==> config.mk <==
export PLATFORM = asap7
export DESIGN_NAME = lsu_access_ctrl
export DESIGN_NICKNAME = d
export VERILOG_FILES = /design/src/rtl/lsu_pkg.sv /design/src/rtl/lsu_lane_align.sv /design/src/rtl/lsu_access_ctrl.sv
export SDC_FILE = /design/constraint.sdc
export NUM_CORES = 1
export LEC_CHECK = 0
export BUFFER_PORTS_ARGS = -buffer_cell BUFx2_ASAP7_75t_R
export CAP_MARGIN = 0
export CORE_UTILIZATION = 30
export CORNER = WC
export DETAILED_ROUTE_END_ITERATION = 8
export GPL_TIMING_DRIVEN = 0
export MAX_ROUTING_LAYER = M5
export REMOVE_ABC_BUFFERS = 1
export SLEW_MARGIN = 20
export SYNTH_ARGS = -nofsm -noshare
export SYNTH_HDL_FRONTEND = slang
export SYNTH_SLANG_ARGS = --single-unit
==> constraint.sdc <==
# times in ps, capacitances in fF
create_clock -name clk -period 1290 [get_ports clk]
set_input_delay 129 -clock clk [delete_from_list [all_inputs] [get_ports clk]]
set_output_delay 129 -clock clk [all_outputs]
set_load 1 [all_outputs]
==> src/rtl/lsu_pkg.sv <==
// Shared types and helpers for the load/store access controller.
package lsu_pkg;

   typedef enum logic [1:0] {
      IDLE  = 2'd0,
      ISSUE = 2'd1,
      WAIT  = 2'd2,
      RESP  = 2'd3
   } state_t;

   localparam logic [2:0] F3_B  = 3'b000;
   localparam logic [2:0] F3_H  = 3'b001;
   localparam logic [2:0] F3_W  = 3'b010;
   localparam logic [2:0] F3_BU = 3'b100;
   localparam logic [2:0] F3_HU = 3'b101;

   // Byte lanes touched by an access of this width, before shifting by the address offset
   function automatic logic [3:0] size_mask(input logic [2:0] func3);
      case (func3)
         F3_B, F3_BU: size_mask = 4'b0001;
         F3_H, F3_HU: size_mask = 4'b0011;
         F3_W:        size_mask = 4'b1111;
         default:     size_mask = 4'b0000;
      endcase
   endfunction

   // Stores only come in signed widths; loads also have the unsigned byte/half forms
   function automatic logic func3_legal(input logic store, input logic [2:0] func3);
      if (store) begin
         func3_legal = (func3 == F3_B) || (func3 == F3_H) || (func3 == F3_W);
      end else begin
         func3_legal = (func3 == F3_B) || (func3 == F3_H) || (func3 == F3_W) ||
                       (func3 == F3_BU) || (func3 == F3_HU);
      end
   endfunction

endpackage

==> src/rtl/lsu_lane_align.sv <==
// Byte-lane steering: beat masks, shifted store data, and load beat merge/extend.
module lsu_lane_align
   import lsu_pkg::*;
(
   input  logic [2:0]  func3,
   input  logic [1:0]  off,
   input  logic [31:0] wdata,
   input  logic        wr_beat,
   input  logic        rd_beat,
   input  logic [31:0] rdata,
   input  logic [31:0] merged,
   output logic        split,
   output logic [3:0]  beat_mask,
   output logic [31:0] beat_wdata,
   output logic [31:0] merge_next,
   output logic [31:0] load_data
);

   logic [7:0] m8;
   logic [5:0] lo_shift;
   logic [5:0] hi_shift;

   // Eight-lane mask spans two words; the upper nibble belongs to the second beat
   assign m8       = {4'b0000, size_mask(func3)} << off;
   assign lo_shift = {1'b0, off, 3'b000};
   assign hi_shift = 6'd32 - lo_shift;
   assign split    = |m8[7:4];

   // Lanes and data for the beat about to be issued
   always_comb begin
      beat_mask  = m8[3:0];
      beat_wdata = wdata << lo_shift;
      if (wr_beat) begin
         beat_mask  = m8[7:4];
         beat_wdata = wdata >> hi_shift;
      end
   end

   // Fold the returning read word into the right-aligned result
   always_comb begin
      merge_next = rdata >> lo_shift;
      if (rd_beat) begin
         merge_next = merged | (rdata << hi_shift);
      end
   end

   // Width-dependent sign or zero extension of the merged value
   always_comb begin
      case (func3)
         F3_B:    load_data = {{24{merge_next[7]}}, merge_next[7:0]};
         F3_H:    load_data = {{16{merge_next[15]}}, merge_next[15:0]};
         F3_BU:   load_data = {24'h000000, merge_next[7:0]};
         F3_HU:   load_data = {16'h0000, merge_next[15:0]};
         default: load_data = merge_next;
      endcase
   end

endmodule

==> src/rtl/lsu_access_ctrl.sv <==
// Multi-cycle controller sequencing core loads/stores onto a word-wide memory port.
module lsu_access_ctrl
   import lsu_pkg::*;
#(
   parameter int TIMEOUT = 16,
   parameter int ADDR_W  = 32
)
(
   input  logic              clk,
   input  logic              rst_n,
   input  logic              req_valid,
   output logic              req_ready,
   input  logic              req_store,
   input  logic [2:0]        req_func3,
   input  logic [ADDR_W-1:0] req_addr,
   input  logic [31:0]       req_wdata,
   output logic              resp_valid,
   output logic [31:0]       resp_rdata,
   output logic              resp_err,
   output logic              mem_req,
   input  logic              mem_gnt,
   output logic              mem_we,
   output logic [ADDR_W-1:0] mem_addr,
   output logic [3:0]        mem_wmask,
   output logic [31:0]       mem_wdata,
   input  logic              mem_rvalid,
   input  logic [31:0]       mem_rdata
);

   localparam int CNT_W = $clog2(TIMEOUT + 1);
   localparam logic [CNT_W-1:0] CNT_LAST = CNT_W'(TIMEOUT - 1);

   state_t            state;
   logic              beat;
   logic [CNT_W-1:0]  tcnt;
   logic [31:0]       merged;

   logic              lat_store;
   logic [2:0]        lat_func3;
   logic [ADDR_W-1:0] lat_addr;
   logic [31:0]       lat_wdata;
   logic              lat_legal;

   logic              idle;
   logic              req_legal;
   logic [2:0]        src_func3;
   logic [1:0]        src_off;
   logic [31:0]       src_wdata;
   logic              lane_split;
   logic [3:0]        lane_mask;
   logic [31:0]       lane_wdata;
   logic [31:0]       merge_next;
   logic [31:0]       load_data;

   // While idle the lane logic looks at the incoming request so beat 0 can be registered on accept
   assign idle      = (state == IDLE);
   assign req_legal = func3_legal(req_store, req_func3);
   assign src_func3 = idle ? req_func3      : lat_func3;
   assign src_off   = idle ? req_addr[1:0]  : lat_addr[1:0];
   assign src_wdata = idle ? req_wdata      : lat_wdata;

   lsu_lane_align u_lane (
      .func3      (src_func3),
      .off        (src_off),
      .wdata      (src_wdata),
      .wr_beat    (!idle),
      .rd_beat    (beat),
      .rdata      (mem_rdata),
      .merged     (merged),
      .split      (lane_split),
      .beat_mask  (lane_mask),
      .beat_wdata (lane_wdata),
      .merge_next (merge_next),
      .load_data  (load_data)
   );

   // Access FSM with registered handshake, memory and response outputs
   always_ff @(posedge clk or negedge rst_n) begin
      if (!rst_n) begin
         state      <= IDLE;
         req_ready  <= 1'b1;
         resp_valid <= 1'b0;
         resp_err   <= 1'b0;
         resp_rdata <= '0;
         mem_req    <= 1'b0;
         mem_we     <= 1'b0;
         mem_addr   <= '0;
         mem_wmask  <= '0;
         mem_wdata  <= '0;
         beat       <= 1'b0;
         tcnt       <= '0;
         merged     <= '0;
         lat_store  <= 1'b0;
         lat_func3  <= '0;
         lat_addr   <= '0;
         lat_wdata  <= '0;
         lat_legal  <= 1'b0;
      end else begin
         case (state)
            IDLE: begin
               if (req_valid) begin
                  state     <= ISSUE;
                  req_ready <= 1'b0;
                  beat      <= 1'b0;
                  tcnt      <= '0;
                  merged    <= '0;
                  lat_store <= req_store;
                  lat_func3 <= req_func3;
                  lat_addr  <= req_addr;
                  lat_wdata <= req_wdata;
                  lat_legal <= req_legal;
                  if (req_legal) begin
                     mem_req   <= 1'b1;
                     mem_we    <= req_store;
                     mem_addr  <= {req_addr[ADDR_W-1:2], 2'b00};
                     mem_wmask <= lane_mask;
                     mem_wdata <= req_store ? lane_wdata : 32'h0;
                  end
               end
            end
            ISSUE: begin
               if (!lat_legal) begin
                  state      <= RESP;
                  resp_valid <= 1'b1;
                  resp_err   <= 1'b1;
                  resp_rdata <= '0;
               end else if (mem_gnt) begin
                  state   <= WAIT;
                  mem_req <= 1'b0;
                  tcnt    <= '0;
               end else if (tcnt == CNT_LAST) begin
                  state      <= RESP;
                  mem_req    <= 1'b0;
                  resp_valid <= 1'b1;
                  resp_err   <= 1'b1;
                  resp_rdata <= '0;
               end else begin
                  tcnt <= tcnt + CNT_W'(1);
               end
            end
            WAIT: begin
               if (mem_rvalid) begin
                  merged <= merge_next;
                  if (lane_split && !beat) begin
                     state     <= ISSUE;
                     beat      <= 1'b1;
                     tcnt      <= '0;
                     mem_req   <= 1'b1;
                     mem_addr  <= {lat_addr[ADDR_W-1:2], 2'b00} + ADDR_W'(4);
                     mem_wmask <= lane_mask;
                     mem_wdata <= lat_store ? lane_wdata : 32'h0;
                  end else begin
                     state      <= RESP;
                     resp_valid <= 1'b1;
                     resp_err   <= 1'b0;
                     resp_rdata <= lat_store ? 32'h0 : load_data;
                  end
               end else if (tcnt == CNT_LAST) begin
                  state      <= RESP;
                  resp_valid <= 1'b1;
                  resp_err   <= 1'b1;
                  resp_rdata <= '0;
               end else begin
                  tcnt <= tcnt + CNT_W'(1);
               end
            end
            RESP: begin
               state      <= IDLE;
               req_ready  <= 1'b1;
               resp_valid <= 1'b0;
               resp_err   <= 1'b0;
               resp_rdata <= '0;
            end
            default: begin
               state <= IDLE;
            end
         endcase
      end
   end

endmodule
==> asap7_excerpts/config.mk <==
# From asap7/config.mk (excerpt)
# The design's config.mk overrides what is set with ?=.
export DONT_USE_CELLS          = *x1p*_ASAP7* *xp*_ASAP7*
export DONT_USE_CELLS          += SDF* ICG*
export IO_PLACER_H             ?= M4
export IO_PLACER_V             ?= M5
export PLACE_DENSITY ?= 0.60
export MIN_ROUTING_LAYER       ?= M2
export MIN_CLK_ROUTING_LAYER   ?= M4
export MAX_ROUTING_LAYER       ?= M7
==> asap7_excerpts/tech.lef <==
# From asap7/lef/asap7_tech_1x_201209.lef (excerpt)
LAYER M1
  TYPE ROUTING ;
  DIRECTION VERTICAL ;
  PITCH 0.036 ;
  WIDTH 0.018 ;
END M1
LAYER M2
  TYPE ROUTING ;
  DIRECTION HORIZONTAL ;
  WIDTH 0.018 ;
  PITCH 0.045 0.036 ;
END M2
LAYER M3
  TYPE ROUTING ;
  DIRECTION VERTICAL ;
  PITCH 0.036 ;
  WIDTH 0.018 ;
END M3
LAYER M4
  TYPE ROUTING ;
  DIRECTION HORIZONTAL ;
  PITCH 0.048 ;
  WIDTH 0.024 ;
END M4
LAYER M5
  TYPE ROUTING ;
  DIRECTION VERTICAL ;
  PITCH 0.048 ;
  WIDTH 0.024 ;
END M5
LAYER M6
  TYPE ROUTING ;
  DIRECTION HORIZONTAL ;
  PITCH 0.064 ;
  WIDTH 0.032 ;
END M6
LAYER M7
  TYPE ROUTING ;
  DIRECTION VERTICAL ;
  PITCH 0.064 ;
  WIDTH 0.032 ;
  TYPE ROUTING ;
  DIRECTION VERTICAL ;
END M7
# From asap7/lef/asap7sc7p5t_28_R_1x_220121a.lef (excerpt)
SITE asap7sc7p5t
  CLASS CORE ;
  SIZE 0.054 BY 0.270 ;
END asap7sc7p5t
==> asap7_excerpts/setRC.tcl <==
# From asap7/setRC.tcl (excerpt)
# Resistance in kohm and capacitance in fF, per um of wire. Final timing uses extracted values instead.
set_layer_rc -layer M2 -resistance 4.62311E-02 -capacitance 1.84542E-01
set_layer_rc -layer M3 -resistance 3.63251E-02 -capacitance 1.53955E-01
set_layer_rc -layer M4 -resistance 2.03083E-02 -capacitance 1.89434E-01
set_layer_rc -layer M5 -resistance 1.93005E-02 -capacitance 1.71593E-01
set_layer_rc -layer M6 -resistance 1.18619E-02 -capacitance 1.76146E-01
set_layer_rc -layer M7 -resistance 1.25311E-02 -capacitance 1.47030E-01
set_wire_rc -signal -resistance 3.23151E-02 -capacitance 1.73323E-01
set_wire_rc -clock -resistance 5.13971E-02 -capacitance 1.44549E-01
==> asap7_excerpts/cells.lib <==
/* An excerpt, not the whole library; the values are those that the flow read. It holds, for a
   selection of cell families, the type with the most total area after synthesis. It also covers
   part of the worst setup path after layout. Some of that path's arcs have their delay table, in
   full. Where several tables fit an arc's edges, the slowest sets its delay; tables that set no
   delay on this path are left out. Units and nominal conditions, the same in each file, are given
   once. Other cells, attributes and tables are omitted. */
/* asap7/lib/NLDM/asap7sc7p5t_AO_RVT_SS_nldm_211120.lib.gz */
library (asap7sc7p5t_AO_RVT_SS_nldm_211120) {
  delay_model : table_lookup;
  capacitive_load_unit (1,ff);
  leakage_power_unit : "1pW";
  time_unit : "1ps";
  voltage_unit : "1V";
  nom_temperature : 100;
  nom_voltage : 0.63;
  operating_conditions (PVT_0P63V_100C) {
    process : 1;
    temperature : 100;
    voltage : 0.63;
  }
  lu_table_template (delay_template_7x7_x1) {
    variable_1 : input_net_transition;
    variable_2 : total_output_net_capacitance;
  }
  cell (AO21x1_ASAP7_75t_R) {
    area : 0.08748;
    leakage_power () {
      value : 1595.57;
    }
    pin (Y) {
      direction : output;
      function : "(A1 * A2) + (B)";
      max_capacitance : 46.08;
      timing () {
        related_pin : "B";
        timing_sense : positive_unate;
        timing_type : combinational;
        when : "(!A1 * A2)";
        cell_rise (delay_template_7x7_x1) {
          index_1 ("5, 10, 20, 40, 80, 160, 320");
          index_2 ("0.72, 1.44, 2.88, 5.76, 11.52, 23.04, 46.08");
          values ( \
            "19.6543, 24.6058, 34.0038, 52.509, 89.3497, 162.938, 310.063", \
            "21.4816, 26.4092, 35.837, 54.3619, 91.2158, 164.803, 311.894", \
            "25.0036, 29.9268, 39.3891, 57.9067, 94.7838, 168.369, 315.478", \
            "30.6768, 35.6699, 45.143, 63.7159, 100.612, 174.238, 321.329", \
            "38.6171, 43.681, 53.1996, 71.8767, 108.809, 182.415, 329.525", \
            "49.503, 54.7643, 64.3441, 82.9674, 120.145, 193.583, 340.705", \
            "64.017, 69.8778, 79.7196, 98.3889, 135.352, 209.259, 356.42" \
          );
        }
      }
    }
    pin (A1) {
      direction : input;
      capacitance : 0.514506;
    }
    pin (A2) {
      direction : input;
      capacitance : 0.528252;
    }
    pin (B) {
      direction : input;
      capacitance : 0.529141;
    }
  }
}
/* asap7/lib/NLDM/asap7sc7p5t_INVBUF_RVT_SS_nldm_220122.lib.gz */
library (asap7sc7p5t_INVBUF_RVT_SS_nldm_211120) {
  cell (BUFx2_ASAP7_75t_R) {
    area : 0.0729;
    leakage_power () {
      value : 1885.9;
    }
    pin (Y) {
      direction : output;
      function : "A";
      max_capacitance : 92.16;
    }
    pin (A) {
      direction : input;
      capacitance : 0.5065;
    }
  }
}
/* asap7/lib/NLDM/asap7sc7p5t_SEQ_RVT_SS_nldm_220123.lib */
library (asap7sc7p5t_SEQ_RVT_SS_nldm_220123) {
  cell (DFFASRHQNx1_ASAP7_75t_R) {
    area : 0.37908;
    leakage_power () {
      value : 4004.39;
    }
    pin (QN) {
      direction : output;
      function : "IQN";
      max_capacitance : 46.08;
    }
    pin (CLK) {
      direction : input;
      capacitance : 0.433982;
    }
    pin (D) {
      direction : input;
      capacitance : 0.527811;
    }
    pin (RESETN) {
      direction : input;
      capacitance : 0.704025;
    }
    pin (SETN) {
      direction : input;
      capacitance : 1.02641;
    }
    ff (IQN,IQNN) {
      clear : "!SETN";
      clocked_on : "CLK";
      next_state : "!D";
      preset : "!RESETN";
    }
  }
}
/* asap7/lib/NLDM/asap7sc7p5t_SIMPLE_RVT_SS_nldm_211120.lib.gz */
library (asap7sc7p5t_SIMPLE_RVT_SS_nldm_211120) {
  lu_table_template (delay_template_7x7_x1) {
    variable_1 : input_net_transition;
    variable_2 : total_output_net_capacitance;
  }
  cell (AND2x2_ASAP7_75t_R) {
    area : 0.08748;
    pin (Y) {
      direction : output;
      function : "(A * B)";
      max_capacitance : 92.16;
      timing () {
        related_pin : "A";
        timing_sense : positive_unate;
        timing_type : combinational;
        cell_rise (delay_template_7x7_x1) {
          index_1 ("5, 10, 20, 40, 80, 160, 320");
          index_2 ("1.44, 2.88, 5.76, 11.52, 23.04, 46.08, 92.16");
          values ( \
            "28.3316, 34.0124, 44.018, 62.8871, 99.9702, 173.82, 321.398", \
            "29.7593, 35.4373, 45.4499, 64.3206, 101.411, 175.287, 322.839", \
            "32.3821, 38.0424, 48.0519, 66.9258, 104.02, 177.899, 325.455", \
            "37.2507, 42.8406, 52.8431, 71.8235, 108.918, 182.801, 330.359", \
            "44.7784, 50.621, 60.8046, 79.8156, 116.901, 190.783, 338.347", \
            "55.4536, 61.563, 71.9783, 91.0546, 128.687, 202.33, 349.725", \
            "69.5772, 76.2501, 87.1494, 106.332, 143.554, 217.55, 365.145" \
          );
        }
      }
    }
    pin (A) {
      direction : input;
      capacitance : 0.447496;
    }
    pin (B) {
      direction : input;
      capacitance : 0.490388;
    }
  }
  cell (AND3x1_ASAP7_75t_R) {
    area : 0.08748;
    leakage_power () {
      value : 1507.8;
    }
    pin (Y) {
      direction : output;
      function : "(A * B * C)";
      max_capacitance : 46.08;
    }
    pin (A) {
      direction : input;
      capacitance : 0.548668;
    }
    pin (B) {
      direction : input;
      capacitance : 0.511133;
    }
    pin (C) {
      direction : input;
      capacitance : 0.510343;
    }
  }
}
# The excerpt's cells in the synthesized netlist
[synth_cell_usage] cell_type="DFFASRHQNx1" n=212 total_area_um2=80.365
[synth_cell_usage] cell_type="AO21x1" n=215 total_area_um2=18.808
[synth_cell_usage] cell_type="AND3x1" n=122 total_area_um2=10.673
[synth_cell_usage] cell_type="BUFx2" n=136 total_area_um2=9.914
[synth_cell_usage] cell_type="AND2x2" n=32 total_area_um2=2.799
[synth_cell_usage] cell_type="other types (32)" n=839 total_area_um2=79.096
[synth_cell_usage] cell_type="all cells" n=1556 total_area_um2=201.656

# Slew, load and delay along the final worst setup path
# Extracted parasitics: loads include the wires, and delays are computed at the effective capacitance, not at the whole load.
[layout_path_start] path_type="register -> register" launch_clk_at_ps=119.5
[layout_path_arcs] cell_type="DFFASRHQNx1" arc="CLK to QN" edges="rise to rise" input_wire_delay_ps=0.0 in_slew_ps=19.1 fanout=12 output_load_fF=13.20 arc_delay_ps=173.1 t_out_ps=292.6
[layout_path_arcs] cell_type="AO21x1" arc="B to Y" edges="rise to rise" input_wire_delay_ps=1.3 in_slew_ps=210.4 fanout=18 output_load_fF=16.20 arc_delay_ps=153.0 t_out_ps=446.9
[layout_path_arcs] cell_type="AND2x2" arc="A to Y" edges="rise to rise" input_wire_delay_ps=1.7 in_slew_ps=247.8 fanout=13 output_load_fF=11.65 arc_delay_ps=98.1 t_out_ps=546.7
[layout_path_arcs] cell_type="BUFx10" arc="A to Y" edges="rise to rise" input_wire_delay_ps=0.5 in_slew_ps=97.6 fanout=17 output_load_fF=15.29 arc_delay_ps=62.0 t_out_ps=609.2
[layout_path_arcs] cell_type="AND2x2" arc="A to Y" edges="rise to rise" input_wire_delay_ps=3.3 in_slew_ps=37.9 fanout=1 output_load_fF=0.46 arc_delay_ps=32.9 t_out_ps=645.4
[layout_path_arcs] cell_type="AO32x1" arc="B2 to Y" edges="rise to rise" input_wire_delay_ps=0.0 in_slew_ps=12.2 fanout=7 output_load_fF=5.78 arc_delay_ps=69.7 t_out_ps=715.2
[layout_path_arcs] cell_type="AO21x2" arc="A2 to Y" edges="rise to rise" input_wire_delay_ps=1.3 in_slew_ps=93.3 fanout=4 output_load_fF=4.99 arc_delay_ps=65.4 t_out_ps=781.9
[layout_path_arcs] cell_type="BUFx10" arc="A to Y" edges="rise to rise" input_wire_delay_ps=1.0 in_slew_ps=46.0 fanout=15 output_load_fF=12.14 arc_delay_ps=45.7 t_out_ps=828.6
[layout_path_arcs] cell_type="NAND2x1" arc="B to Y" edges="rise to fall" input_wire_delay_ps=1.7 in_slew_ps=29.7 fanout=4 output_load_fF=3.88 arc_delay_ps=31.3 t_out_ps=861.6
[layout_path_arcs] cell_type="BUFx3" arc="A to Y" edges="fall to fall" input_wire_delay_ps=0.1 in_slew_ps=44.2 fanout=5 output_load_fF=5.23 arc_delay_ps=45.9 t_out_ps=907.6
[layout_path_arcs] cell_type="BUFx4f" arc="A to Y" edges="fall to fall" input_wire_delay_ps=0.6 in_slew_ps=26.2 fanout=8 output_load_fF=7.43 arc_delay_ps=39.8 t_out_ps=947.9
[layout_path_arcs] cell_type="BUFx4f" arc="A to Y" edges="fall to fall" input_wire_delay_ps=1.5 in_slew_ps=27.7 fanout=6 output_load_fF=6.13 arc_delay_ps=38.9 t_out_ps=988.4
[layout_path_arcs] cell_type="BUFx4f" arc="A to Y" edges="fall to fall" input_wire_delay_ps=0.9 in_slew_ps=23.5 fanout=7 output_load_fF=7.59 arc_delay_ps=38.9 t_out_ps=1028.2
[layout_path_arcs] cell_type="BUFx6f" arc="A to Y" edges="fall to fall" input_wire_delay_ps=0.5 in_slew_ps=28.0 fanout=6 output_load_fF=6.45 arc_delay_ps=35.2 t_out_ps=1063.9
[layout_path_arcs] cell_type="AOI21x1" arc="A2 to Y" edges="fall to rise" input_wire_delay_ps=1.2 in_slew_ps=19.3 fanout=1 output_load_fF=0.69 arc_delay_ps=18.4 t_out_ps=1083.5
[layout_capture] arrival_time_ps=1083.6 required_time_ps=1374.0 path_slack_ps=290.4

==> summary by stage <==
Logic synthesis
The post-synthesis sequential area ratio is 0.399. The number of warnings issued by yosys is 1. After synthesis the cells add up to between 200 and 250 um^2. In this run, distinct cell masters in the synthesized netlist total 37. The mean post-synth cell area is 0.130 um^2. The count of state elements after synthesis is 212.

The synthesized netlist cell count is 1,556.

Finish
The layout filler cell count is about 3,300. The repair_antennas step left the layout with diodes totalling 0. The fraction of final layout cells sized beyond drive strength 1 is 0.302. The area growth from synthesis to layout is 20.3%.

The final cell count without fillers is 2,191. The net count reported at finish is ~2,000.

Placement
Before CTS, the worst setup slack after placement is 272 ps. Once detailed placement completed, the half-perimeter wirelength came to between 4000 and 5000 um. The total instance count after detailed placement is 2,161. The routability congestion estimate is 0.618. The total of buffers placed on input and output ports is about 210.

Critical path
The count of buffering cells on the critical path with inverters included is 7. The worst setup path is of the reg2reg kind. The highest cell delay on the worst timing path is approximately 170 ps. The data required time of the critical path is around 1400 ps. Data on the critical path arrives at its endpoint at roughly 1100 ps. The critical path's slowest cell is DFFASRHQNx1. The signal on the critical path passes through AO21x1, AND2x2, BUFx10, AND2x2, AO32x1, AO21x2, BUFx10, NAND2x1, BUFx3, BUFx4f, BUFx4f, BUFx4f, BUFx6f, AOI21x1. The maximum fanout count along the critical path is 18. The worst setup path is captured at a flip-flop. The startpoint class of the critical path is a flip-flop.

The category of cells accounting for the largest share of critical-path delay is compound AO/OA/AOI/OAI gates. The critical path's most frequent cell is BUFx4f.

STA
The max-slew violation total from the final report is 0. The transition time at the pin with the least slew margin is roughly 250 ps. The final cycle utilization of the critical path is 0.775.

Measured against its own limit, the worst slew margin works out to 0.225. Clock skew on the completed layout was measured at 10.8 ps. The final period demand of the worst path is 1000 ps. Derived from the worst setup path, the maximum achievable clock frequency is about 1000 MHz. The post-route worst setup slack is just under 300 ps.

The final-report setup violation count is 0. In the final timing run, aggregate negative setup slack is 0 ps. The number of endpoints with negative hold slack in the final report is 0. Setup repair after global routing left no endpoint under its margin.

Clocking
The quantity of hold-fixing buffers added after cts is 0. The clock tree from TritonCTS is built. The clock transition time at the flip-flop clock pins of the worst setup and hold paths is around 23 ps. The number of sinks driven by the clock tree is 212. The clock buffer count from CTS is 16. Post-CTS timing repair inserted 0 buffers for setup.

The quantity of gates resized following cts is 0. The largest buffer count on any clock path is 3. The later pin in the worst-skew pair is clocked with a latency of roughly 120 ps. The number of levels the H-tree was split into is 1. The clock tree root buffer cell is BUFx8.

GRT
Entering global routing, the biggest net connects 57 pins. The number of global-route vias before repair is roughly 15,000. The M3 routing resource usage after global routing is 0.179. The first global-routing pass estimated 8600 um of wire.

The global routing stage identified its most utilized layer as M2. For this run, global-route usage on M2 was measured as 0.199. Global routing finished with a remaining overflow of 0. The M4 global-route usage is 0.0234. In the global route stage, overall resource usage came out at 0.113.

Floorplan
The area of the core is 663 um^2. The initialized floorplan defines 95 standard-cell rows. The area of the die is 780 um^2. The starting density of the core is 0.304. For this design the top-level I/O count stands at between 200 and 250. The horizontal extent of the die is 27.9 um. The die is 27.9 um tall.

Routing
The remaining number of nets flagged by the antenna check after routing is 0. The remaining routing DRC violations is 0. The final layout contains routed wiring with a total length of 5780 um. The number of detailed-routing iterations run before antenna repair is 4. In this run, the number of DRC markers left after iteration 0 of detailed routing was ~370. The number of vias per cell after detailed routing is about 7.5. Summing over every cut layer, the via total after detailed routing is between 15,000 and 20,000. After detailed routing, the average wire length per cell comes to about 2.6 um.

Power
Power spread over the standard cell area amounts to between 4000 and 5000 nW/um^2. The maximum vdd ir drop is between 1 and 1.5 mV. The static leakage power is ~2500 nW.

Min path
The min-delay analysis places its worst path in the category in2async.

Flow run
The number of max-capacitance violations reported is 0.

Outcome
The flow ran to the end, and the final reports show no timing, DRC or antenna violations.
layout by cell type, fill, tap and decap left out, types with 42 or more instances in the layout:
cell,Yosys,layout
OR3x1,68,68
TIEHIx1,1,212
INVx1,182,181
BUFx2,136,207
NAND2x1,42,42
AO21x1,215,212
AOI21x1,63,63
NOR2x1,98,98
OA211x2,50,50
OA21x2,91,91
AND3x1,122,122
BUFx4f,3,45
DFFASRHQNx1,212,212
where the power goes:
group	switching, mW	total [mW]	internal (mW)
Combinational	0.349	0.711	0.360
Sequential	0.0591	0.311	0.252
Clock	0.0620	0.141	0.0788
logic make-up (layout without fill, tap and decap cells):
family	after synthesis	in the layout	synth area share
compound gates	558	558	0.297
xor+xnor	11	11	0.00875
buf+inv	340	525	0.101
flops	212	212	0.399
other cells	2	214	0.000434
simple gates	433	433	0.194
layout make-up:
cell class              count  area, um^2  area share
flip-flops and latches    212        80.4       0.331
clock inverters             5       0.787     0.00324
well taps                 238        6.94      0.0286
multi-input cells        1002         101       0.416
inverters                 182        7.98      0.0329
clock buffers              23        6.05      0.0249
repair buffers            315        30.3       0.125
tie cells                 214        9.36      0.0386
cells in the mapped netlist:
cell type,n,share of area
OAI21x1,31,0.018
XNOR2x2,8,0.0064
OA211x2,50,0.029
AOI211x1,2,0.0017
AO22x1,9,0.0059
DFFASRHQNx1,212,0.40
AOI21x1,63,0.036
OA21x2,91,0.046
NOR2x1,98,0.043
XOR2x2,3,0.0024
OA222x2,7,0.0061
AO32x1,30,0.017
AO221x1,10,0.0072
INVx1,182,0.039
TIELOx1,1,0.00022
AO22x2,30,0.022
AO33x2,1,0.00072
OR2x6,1,0.00087
NAND2x1,42,0.018
OR4x1,26,0.013
OR2x2,18,0.0078
AND3x2,1,0.00051
AND2x2,32,0.014
AO21x1,215,0.093
BUFx6f,9,0.0065
BUFx3,10,0.0043
BUFx4f,3,0.0017
TIEHIx1,1,0.00022
AOI22x1,5,0.0036
AND3x1,122,0.053
OR5x1,16,0.0093
BUFx2,136,0.049
AND4x1,6,0.0030
OA22x2,1,0.00072
OAI22x1,13,0.0094
NAND3x1,3,0.0024
OR3x1,68,0.029
through the flow:
stage	utilization	power [mW]	hold slack (ps)	area, um^2
3_5_place_dp	0.355	1.02	83.1	235
4_1_cts	0.365	1.16	6.79	242
3_3_place_gp	0.332	0.981	82.5	221
2_1_floorplan	-	0.827	79.1	198
5_1_grt	0.366	1.21	4.67	243
6_report	0.366	1.16	11.6	243
sequential cells by signal, indices dropped and copies added (netlist names), 2 cells and up:
| signal | cells |
|---|---|
| lat_addr | 32 |
| lat_func3 | 3 |
| lat_wdata | 32 |
| mem_addr | 30 |
| mem_wdata | 32 |
| mem_wmask | 4 |
| merged | 32 |
| resp_rdata | 32 |
| state | 2 |
| tcnt | 5 |
routing by layer:
metal,up-vias,part of all wire,wire length (um)
M7,-,0,0
M6,0,0,0
M5,0,0.045,258
M4,186,0.10,588
M3,1089,0.49,2820
M2,9214,0.37,2120
M1,5972,-,-
worst reg2reg max path: cells and delay by family (launching register included):
family	cells	stage delay, ps
AO/OA/AOI/OAI	4	310
flip-flops	1	173
AND/OR/NAND/NOR	3	169
buffers and inverters	7	311
worst paths after layout:
| check | start | to | slack (ps) | depth (start not counted) |
|---|---|---|---|---|
| setup / recovery | lat_addr[1]$_DFFE_PN0P_ | mem_wdata[12]$_DFFE_PN0P_ | 290 | 14 |
| hold / removal | rst_n | resp_rdata[28]$_DFFE_PN0P_ | 12 | 1 |
| setup reg to reg | lat_addr[1]$_DFFE_PN0P_ | mem_wdata[12]$_DFFE_PN0P_ | 290 | 14 |
| hold reg to reg | mem_addr[24]$_DFFE_PN0P_ | mem_addr[24]$_DFFE_PN0P_ | 83 | 1 |
| max in group asynchronous | rst_n | lat_wdata[20]$_DFFE_PN0P_ | 1110 | 3 |
| min in group clk | req_addr[4] | lat_addr[4]$_DFFE_PN0P_ | 38 | 2 |
Note: power is estimated with default switching activity, not from simulation.
